===== src/rtl/fetch_unit_if.sv =====
// Bundles the instruction-memory, redirect and decode-side signals of the fetch unit.
// The master modport is the fetch unit; the slave modport is its environment.
interface fetch_unit_if;
  logic        imem_req;
  logic [31:0] imem_addr;
  logic        imem_rvalid;
  logic [31:0] imem_rdata;
  logic        redirect_valid;
  logic [31:0] redirect_pc;
  logic        if_valid;
  logic        if_ready;
  logic [31:0] if_instr;
  logic [31:0] if_pc;
  logic [6:0]  opcode;
  logic [2:0]  funct_3;
  logic [6:0]  func_7;
  logic [31:0] fetch_count;

  modport master (
    output imem_req, imem_addr, if_valid, if_instr, if_pc,
           opcode, funct_3, func_7, fetch_count,
    input  imem_rvalid, imem_rdata, redirect_valid, redirect_pc, if_ready
  );

  modport slave (
    input  imem_req, imem_addr, if_valid, if_instr, if_pc,
           opcode, funct_3, func_7, fetch_count,
    output imem_rvalid, imem_rdata, redirect_valid, redirect_pc, if_ready
  );
endinterface


===== src/rtl/fetch_unit.sv =====
// Single-outstanding-request instruction fetch unit with redirect support.
// Presents one instruction at a time to decode and counts accepted instructions.
module fetch_unit #(
  parameter logic [31:0] RESET_PC  = 32'h0000_0000,
  parameter logic [31:0] NOP_INSTR = 32'h0000_0013
) (
  input logic          clk,
  input logic          rst,
  fetch_unit_if.master bus
);

  typedef enum logic [1:0] {
    ST_IDLE,
    ST_WAIT,
    ST_DROP,
    ST_HOLD
  } state_e;

  state_e      state_q, state_d;
  logic [31:0] pc_q, pc_d;
  logic        ifValid_q, ifValid_d;
  logic [31:0] ifInstr_q, ifInstr_d;
  logic [31:0] ifPc_q, ifPc_d;
  logic [31:0] fetchCount_q, fetchCount_d;
  logic        imemReq;
  logic [31:0] redirectTarget;

  assign redirectTarget = bus.redirect_pc & 32'hFFFF_FFFC;

  always_comb begin
    state_d      = state_q;
    pc_d         = pc_q;
    ifValid_d    = ifValid_q;
    ifInstr_d    = ifInstr_q;
    ifPc_d       = ifPc_q;
    fetchCount_d = fetchCount_q;
    imemReq      = 1'b0;

    // A handshake counts even when a redirect squashes the follow-on fetch.
    if (state_q == ST_HOLD && bus.if_ready) begin
      fetchCount_d = fetchCount_q + 32'd1;
    end

    if (bus.redirect_valid) begin
      pc_d      = redirectTarget;
      ifValid_d = 1'b0;
      ifInstr_d = NOP_INSTR;
      unique case (state_q)
        ST_IDLE: state_d = ST_IDLE;
        ST_HOLD: state_d = ST_IDLE;
        ST_WAIT: state_d = bus.imem_rvalid ? ST_IDLE : ST_DROP;
        ST_DROP: state_d = bus.imem_rvalid ? ST_IDLE : ST_DROP;
        default: state_d = ST_IDLE;
      endcase
    end else begin
      unique case (state_q)
        ST_IDLE: begin
          imemReq = 1'b1;
          state_d = ST_WAIT;
        end
        ST_WAIT: begin
          if (bus.imem_rvalid) begin
            ifInstr_d = bus.imem_rdata;
            ifPc_d    = pc_q;
            ifValid_d = 1'b1;
            pc_d      = pc_q + 32'd4;
            state_d   = ST_HOLD;
          end
        end
        ST_DROP: begin
          if (bus.imem_rvalid) begin
            state_d = ST_IDLE;
          end
        end
        ST_HOLD: begin
          if (bus.if_ready) begin
            imemReq   = 1'b1;
            ifValid_d = 1'b0;
            ifInstr_d = NOP_INSTR;
            state_d   = ST_WAIT;
          end
        end
        default: state_d = ST_IDLE;
      endcase
    end
  end

  always_ff @(posedge clk or posedge rst) begin
    if (rst) begin
      state_q      <= ST_IDLE;
      pc_q         <= RESET_PC;
      ifValid_q    <= 1'b0;
      ifInstr_q    <= NOP_INSTR;
      ifPc_q       <= 32'd0;
      fetchCount_q <= 32'd0;
    end else begin
      state_q      <= state_d;
      pc_q         <= pc_d;
      ifValid_q    <= ifValid_d;
      ifInstr_q    <= ifInstr_d;
      ifPc_q       <= ifPc_d;
      fetchCount_q <= fetchCount_d;
    end
  end

  assign bus.imem_req    = imemReq & ~rst;
  assign bus.imem_addr   = pc_q;
  assign bus.if_valid    = ifValid_q;
  assign bus.if_instr    = ifInstr_q;
  assign bus.if_pc       = ifPc_q;
  assign bus.opcode      = ifInstr_q[6:0];
  assign bus.funct_3     = ifInstr_q[14:12];
  assign bus.func_7      = ifInstr_q[31:25];
  assign bus.fetch_count = fetchCount_q;

endmodule


===== src/flat_wrapper.sv =====
// flat-port wrapper written by rule: the top's interface ports become plain ports
module fetch_unit_flat 
#(
  parameter logic [31:0] RESET_PC  = 32'h0000_0000,
  parameter logic [31:0] NOP_INSTR = 32'h0000_0013
)
  (clk, rst, bus_imem_req, bus_imem_addr, bus_if_valid, bus_if_instr, bus_if_pc, bus_opcode, bus_funct_3, bus_func_7, bus_fetch_count, bus_imem_rvalid, bus_imem_rdata, bus_redirect_valid, bus_redirect_pc, bus_if_ready);
  fetch_unit_if bus_i ();
  input logic clk;
  input logic rst;
  output wire logic [$bits(bus_i.imem_req)-1:0] bus_imem_req;
  output wire logic [$bits(bus_i.imem_addr)-1:0] bus_imem_addr;
  output wire logic [$bits(bus_i.if_valid)-1:0] bus_if_valid;
  output wire logic [$bits(bus_i.if_instr)-1:0] bus_if_instr;
  output wire logic [$bits(bus_i.if_pc)-1:0] bus_if_pc;
  output wire logic [$bits(bus_i.opcode)-1:0] bus_opcode;
  output wire logic [$bits(bus_i.funct_3)-1:0] bus_funct_3;
  output wire logic [$bits(bus_i.func_7)-1:0] bus_func_7;
  output wire logic [$bits(bus_i.fetch_count)-1:0] bus_fetch_count;
  input wire logic [$bits(bus_i.imem_rvalid)-1:0] bus_imem_rvalid;
  input wire logic [$bits(bus_i.imem_rdata)-1:0] bus_imem_rdata;
  input wire logic [$bits(bus_i.redirect_valid)-1:0] bus_redirect_valid;
  input wire logic [$bits(bus_i.redirect_pc)-1:0] bus_redirect_pc;
  input wire logic [$bits(bus_i.if_ready)-1:0] bus_if_ready;
  assign bus_imem_req = bus_i.imem_req;
  assign bus_imem_addr = bus_i.imem_addr;
  assign bus_if_valid = bus_i.if_valid;
  assign bus_if_instr = bus_i.if_instr;
  assign bus_if_pc = bus_i.if_pc;
  assign bus_opcode = bus_i.opcode;
  assign bus_funct_3 = bus_i.funct_3;
  assign bus_func_7 = bus_i.func_7;
  assign bus_fetch_count = bus_i.fetch_count;
  assign bus_i.imem_rvalid = bus_imem_rvalid;
  assign bus_i.imem_rdata = bus_imem_rdata;
  assign bus_i.redirect_valid = bus_redirect_valid;
  assign bus_i.redirect_pc = bus_redirect_pc;
  assign bus_i.if_ready = bus_if_ready;
  fetch_unit #(.RESET_PC(RESET_PC), .NOP_INSTR(NOP_INSTR)) u_core (.clk(clk), .rst(rst), .bus(bus_i));
endmodule

===== config.mk =====
export PLATFORM = ihp-sg13g2
export DESIGN_NAME = fetch_unit_flat
export DESIGN_NICKNAME = d
export VERILOG_FILES = /design/src/rtl/fetch_unit_if.sv /design/src/rtl/fetch_unit.sv /design/src/flat_wrapper.sv
export SDC_FILE = /design/constraint.sdc
export NUM_CORES = 1
export LEC_CHECK = 0
export BUFFER_PORTS_ARGS = -buffer_cell sg13g2_buf_4
export CAP_MARGIN = 0
export CELL_PAD_IN_SITES_DETAIL_PLACEMENT = 1
export CELL_PAD_IN_SITES_GLOBAL_PLACEMENT = 1
export CORE_MARGIN = 20
export CORE_UTILIZATION = 36
export CTS_CLUSTER_SIZE = 4
export DETAILED_ROUTE_END_ITERATION = 8
export PLACE_DENSITY_LB_ADDON = 0.1
export SYNTH_ARGS = -nofsm -noshare
export SYNTH_HDL_FRONTEND = slang
export SYNTH_SLANG_ARGS = --single-unit

===== constraint.sdc =====
create_clock -name clk -period 2.8 [get_ports clk]
set_input_delay 0.56 -clock clk [delete_from_list [all_inputs] [get_ports clk]]
set_output_delay 0.56 -clock clk [all_outputs]
set_load 0.01 [all_outputs]

==> results of run 1 <==
==> metrics by stage <==
step | area (um2) | utilization [%]
finish | 14700 | 53.9
detailed placement | 13200 | 48.3
global route | 14700 | 53.9
CTS | 14700 | 53.9
floorplan | 10300 | -
global placement | 13200 | 48.3
==> per-layer routing <==
| layer | share of wire (%) | track usage (%) |
|---|---|---|
| Metal5 | 0 | 0 |
| Metal3 | 47 | 12.6 |
| Metal4 | 0.26 | 0 |
| Metal2 | 53 | 18.5 |
==> power groups by stage <==
stage	clock [mW]	combinational [mW]	sequential, mW
after floorplan	0	0.212	2.91
after global placement	0	0.649	2.90
after detailed placement	0	0.656	2.91
after CTS	2.39	0.657	2.89
after global routing	2.48	0.694	2.91
final	2.36	0.641	2.89
==> path summary, 6_finish.rpt <==
| path | cells past startpoint | start | endpoint | slack [ps] |
|---|---|---|---|---|
| max | 7 | u_core.state_q[0] | u_core.bus.imem_addr[28] | 990 |
| min | 1 | u_core.bus.fetch_count[31] | u_core.bus.fetch_count[31] | 280 |
| max reg2reg | 7 | u_core.state_q[0] | u_core.bus.imem_addr[28] | 990 |
| min reg2reg | 1 | u_core.bus.fetch_count[31] | u_core.bus.fetch_count[31] | 280 |
| max in group asynchronous | 5 | rst | u_core.bus.imem_addr[26] | 1590 |
| min in group asynchronous | 2 | rst | u_core.bus.fetch_count[9] | 450 |
==> cell type report <==
class | instances | area share [%]
clock buffers | 49 | 10.2
clock inverters | 1 | 0.0370
inverters | 36 | 1.34
multi-input cells | 299 | 22.9
flip-flops and latches | 127 | 42.3
tie cells | 4 | 0.197
repair buffers | 256 | 23.0
==> layout by cell type (no fill, tap or decap) <==
cell type | synthesis | routed
buf_4 | 1 | 209
dfrbpq_1 | 127 | 127
nand2_1 | 54 | 54
buf_1 | 44 | 46
inv_1 | 36 | 36
o21ai_1 | 35 | 35
buf_8 | 1 | 33
xor2_1 | 31 | 31
xnor2_1 | 31 | 31
mux2_1 | 31 | 31
a22oi_1 | 29 | 29
nand3_1 | 23 | 23
nand4_1 | 22 | 22
buf_16 | 1 | 16
nor2_1 | 9 | 9
and2_1 | 9 | 9
and3_1 | 5 | 5
tielo | 1 | 4
nor3_1 | 3 | 3
nand2b_1 | 3 | 3
nand3b_1 | 2 | 2
nor4_1 | 2 | 2
a21oi_1 | 2 | 2
and4_1 | 2 | 2
nor2b_1 | 2 | 2
nor4_2 | 1 | 1
and4_2 | 1 | 1
or2_1 | 1 | 1
inv_2 | 0 | 1
a21o_1 | 1 | 1
buf_2 | 4 | 1
==> worst max-delay path, cell delays in order, from the launching register on <==
cell,delay (ps)
dfrbpq_1,220
buf_1,150
nand4_1,180
nor4_1,450
buf_1,270
nand4_1,170
xor2_1,130
o21ai_1,100
==> cell families (layout without fill, tap and decap cells) <==
family,after synthesis,after routing
mux,31,31
compound gates,67,67
other cells,1,4
simple gates,139,139
buf+inv,87,342
xor+xnor,62,62
flops,127,127
==> cells in the mapped netlist <==
cell type / instances
nand2b_1: 3
a22oi_1: 29
mux2_1: 31
inv_1: 36
buf_1: 44
tielo: 1
and3_1: 5
dfrbpq_1: 127
and2_1: 9
nor2b_1: 2
or2_1: 1
a21oi_1: 2
a21o_1: 1
nor3_1: 3
nand3b_1: 2
o21ai_1: 35
xor2_1: 31
and4_2: 1
nand4_1: 22
nor2_1: 9
xnor2_1: 31
nor4_2: 1
nand2_1: 54
and4_1: 2
nand3_1: 23
nor4_1: 2
buf_2: 4
buf_4: 1
buf_16: 1
buf_8: 1
==> flip-flops by register name (all words and copies together), names as in the netlist <==
name and count:
u_core.bus.fetch_count 32, u_core.bus.if_instr 32, u_core.bus.if_pc 30, u_core.bus.imem_addr 30, u_core.state_q 2, u_core.bus.if_valid 1
==> out/summary.txt, run 1 <==
Status - finished with violations
Failing checks - max-fanout violations
Clk pwr share - 40.1%
Final Non-Filler Cells - 772
Postcts setup bufs - 0
Total negative slack - 0 ps
Mean Syn Cell Area - 19.9 um2
Die width - 209 um
Setup slack after layout - 985 ps
Post-synthesis compound-gate area fraction - 6.48%
Final ANT Viol Nets - 0
Tapcell Cnt - 0
First-iteration detailed-routing DRC count - 140
Vias in the first global route - 5004
CTS Buf Count - 49
Worst Tran Pin Value - 464 ps
Combinational fraction of design power - 10.9%
Internal power - 4.84 mW
Xor/xnor share of the synthesized area - 8.79%
Die H - 209 um
CTS clk-pin slew, worst paths - 20 ps
WL Metal3 - 11.5 mm
Antenna violations before repair - 0
Largest net degree at the start of global routing - 17
Gpl congestion - 0.556
FF+latch count, synth - 127
Largest cells by area after synthesis - dfrbpq_1 (61%), mux2_1 (5.5%), xnor2_1 (4.4%)
First-pass GRT wire length - 36.8 mm
Post-synthesis simple-gate area fraction - 12.2%
Period utilisation layout - 64.8%
Post-Route WL - 24.6 mm
Number of remaining DRC errors - 0
Io pins - 216
Static leakage - 852 nW
Total gr overflow - 0
Max-slew violation count - 0
Max H-tree Level - 5
Unrepaired setup endpoints after global routing - false
IO buf count - 209
Initial Util - 37.5%
Rel. slew slack - 81.5%
Max-fanout violation count - 1
Switching power - 1.05 mW
Final hold vios - 0
First-pass DRT Iterations - 4
Placed Instances - 722
Min cycle time layout - 1810 ps
Core Rows - 43
Post-synthesis mux area share - 5.50%
Metal4 Wirelength - 65 um
Total GRT Usage - 7.61%
Total power - 5.89 mW
CTS tree - built
Pwr/cell area - 401 nW/um2
Area grow syn2layout - 43.7%
Syn Std Cell Area - 10200 um2
Filler Cell Count - 1701
CTS Sinks - 127
Yosys top cell area share - 60.8%
Share of power burned in registers - 49.0%
Net Sw Frac - 17.8%
Register area - 6220 um2
Mapped Cells - 514
CTS Hold Buffers Added - 0
Clock Path Buffers - 3
Peak supply drop - 0.00419 V
Synth cell types - 30
F_max - 0.551 GHz
Crit path required time - 3020 ps
Core area - 27300 um2
Max_cap viols - 0
PostCTS Resize Cnt - 0
Final setup fails - 0
Vias per cell - 5.70
Hpwl dp - 19.6 mm
Via count - 4404
Share of cells above drive strength 1 - 33.9%
Die area - 43500 um2
Setup crit end kind - flip-flop
Startpoint class of the critical path - flip-flop
Main combinational cell family by area after synthesis - simple AND/OR/NAND/NOR gates
Critical-path maximum fanout - 8
# nets final - 842
Clock Skew - 6.21 ps
Worst Setup Path Type - flip-flop to flip-flop
Sequential-to-total area share from yosys stat - 60.8%
Root buffer cell - buf_8
Footprint of the multi-input gates - 3370 um2
Antenna cells - 0
Post-synth top area cell - dfrbpq_1
Clk Latency, worst-skew pair - 370 ps
Worst EP arrival - 2040 ps
Wl on Metal2 - 13.1 mm
Worst min path class - flip-flop to flip-flop
WHS - 284 ps
Number of synthesis warnings - 1
DP Worst Slack - 817 ps
Routed WL per cell - 31.9 um
Note: power is estimated with default switching activity, not from simulation.
==> run 2, diff against run 1 <==
- clock period: 2.8 -> 1.5 ns (I/O delays scaled with it)
==> out/summary.txt, run 2 (same netlist as run 1, synthesis figures left out) <==
Pwr/cell area - 735 nW/um2 (+84%)
Die area - 43500 um2 (unchanged)
Largest net degree at the start of global routing - 17 (unchanged)
Startpoint class of the critical path - flip-flop
Share of power burned in registers - 48.6% (-0.4 points)
First-pass DRT Iterations - 4 (unchanged)
Worst Setup Path Type - flip-flop to flip-flop
Final hold vios - 0 (unchanged)
Total power - 11.0 mW (+87%)
CP Cell Sequence - nand4_1 > buf_2 > nor4_1 > buf_2 > buf_2 > nand4_1 > xnor2_1 > mux2_1
F_max - 0.699 GHz (+27%)
Critical-path maximum fanout - 6 (-2)
Crit path required time - 1740 ps (-1280 ps)
Max H-tree Level - 5 (unchanged)
Worst Tran Pin Value - 285 ps (-179 ps)
CTS Sinks - 127 (unchanged)
Post-route cell area - 15000 um2 (+2.1%)
Initial Util - 37.5% (unchanged)
Combinational fraction of design power - 11.5% (+0.6 points)
Final setup fails - 0 (unchanged)
Post-Route WL - 25.1 mm (+1.8%)
Final ANT Viol Nets - 0 (unchanged)
Max-slew violation count - 0 (unchanged)
Max_cap viols - 0 (unchanged)
Root buffer cell - buf_8
Status - finished with violations
Worst min path class - input pin to flip-flop
Antenna cells - 0 (unchanged)
Period utilisation layout - 95.3% (+31 points)
Io pins - 216 (unchanged)
Routed WL per cell - 31.3 um (-2.0%)
Die width - 209 um (unchanged)
Most common cell on crit path - buf_2
Internal power - 9.07 mW (+87%)
IO buf count - 209 (unchanged)
Total gr overflow - 0 (unchanged)
Commonest non-fill, non-tap cell in the layout - buf_4
Final Util - 55.0% (+1.1 points)
Slowest-stage cell, CP - dfrbpq_1
Max stage delay on crit path - 240 ps (-210 ps)
Clock Path Buffers - 3 (unchanged)
Crit path max-delay family - simple AND/OR/NAND/NOR gates
Core Rows - 43 (unchanged)
Antenna violations before repair - 0 (unchanged)
Die H - 209 um (unchanged)
Core area - 27300 um2 (unchanged)
Number of remaining DRC errors - 0 (unchanged)
Clock Skew - 4.95 ps (-1.25 ps)
Gpl congestion - 0.556 (about the same)
Worst path bufs/invs - 3 (+1)
Max-fanout violation count - 1 (unchanged)
Switching power - 1.97 mW (+88%)
Vias in the first global route - 5125 (+2.4%)
Peak supply drop - 0.0144 V (+240%)
Total GRT Usage - 7.73% (+0.12 points)
Static leakage - 836 nW (-2.0%)
CTS tree - built
Clk pwr share - 40.0% (about the same)
Via count - 4530 (+2.9%)
Hpwl dp - 20.1 mm (+2.8%)
Vias per cell - 5.65 (-0.99%)
Clk Latency, worst-skew pair - 360 ps (about the same)
CTS Buf Count - 49 (unchanged)
First-iteration detailed-routing DRC count - 148 (+5.7%)
First-pass GRT wire length - 37.5 mm (+1.8%)
Net Sw Frac - 17.8% (+0.077 points)
CTS clk-pin slew, worst paths - 20 ps (about the same)
Most frequent cells in the layout - buf_4 (213), dfrbpq_1 (127), buf_1 (59)
Setup crit end kind - flip-flop
Post-DP Area - 13500 um2 (+2.1%)
# nets final - 872 (+3.6%)
Tapcell Cnt - 0 (unchanged)
Failing checks - max-fanout violations
Min cycle time layout - 1430 ps (-385 ps)
Rel. slew slack - 88.6% (+7.2 points)
Worst EP arrival - 1670 ps (-370 ps)
Area grow syn2layout - 46.6%
Share of cells above drive strength 1 - 34.9% (+0.97 points)
## run 2: changes by cell type in the layout (fill, tap and decap cells not counted), sizes merged
cell,before,now
buf,305,335
## run 2: worst paths after layout
kind / from / endpoint / slack (ps) / cells after the start
worst max-delay path: u_core.state_q[0] / u_core.bus.imem_addr[25] / 70 / 8
worst min-delay path: bus_imem_rdata[1] / u_core.bus.if_instr[1] / 90 / 2
worst max register to register: u_core.state_q[0] / u_core.bus.imem_addr[25] / 70 / 8
worst min register to register: u_core.bus.fetch_count[31] / u_core.bus.fetch_count[31] / 290 / 1
max in group asynchronous: rst / u_core.bus.if_pc[19] / 860 / 4
min in group asynchronous: rst / u_core.bus.fetch_count[2] / 170 / 2
## run 2: worst register-to-register path, stage by stage, from the launching register on
cell and delay [ps]:
dfrbpq_1 240, nand4_1 140, buf_2 120, nor4_1 150, buf_2 150, buf_2 120
nand4_1 140, xnor2_1 130, mux2_1 120
## run 2: stage by stage
stage               hold slack, ps  cells  TNS [ps]  setup WS (ps)
floorplan                      263    517         0            159
global placement               274    750         0           48.1
detailed placement             277    750         0           25.4
CTS                           66.6    800         0           28.9
global route                  70.1    802      -143          -39.5
finish                        94.3    802         0           70.3
## run 2: power groups by stage
stage | Clock [mW] | Combinational, mW | Sequential [mW]
after floorplan | 0 | 0.396 | 5.43
after global placement | 0 | 1.28 | 5.39
after detailed placement | 0 | 1.30 | 5.40
after CTS | 4.47 | 1.30 | 5.37
after global routing | 4.65 | 1.38 | 5.41
final | 4.41 | 1.26 | 5.36
## run 2: timing repair
item,CTS,global route
gates resized for setup,0,3
hold buffers,0,0
setup buffers,0,2
endpoints found under the setup margin,0,16
## run 2: layout make-up
class | count | area, um2
Sequential cell | 127 | 6220
Clock inverter | 1 | 5.44
Inverter | 36 | 201
Fill cell | 1693 | 12300
Tie cell | 4 | 29.0
Timing Repair Buffer | 286 | 3680
Clock buffer | 49 | 1500
Multi-Input combinational cell | 299 | 3370
## run 2: per-layer routing
metal | vias up | wire (um) | global-route usage, %
Metal1 | 2400 | - | -
Metal3 | 25 | 11800 | 13.0
Metal2 | 2105 | 13100 | 18.5
Metal4 | 0 | 123 | 0
Metal5 | - | 0 | 0
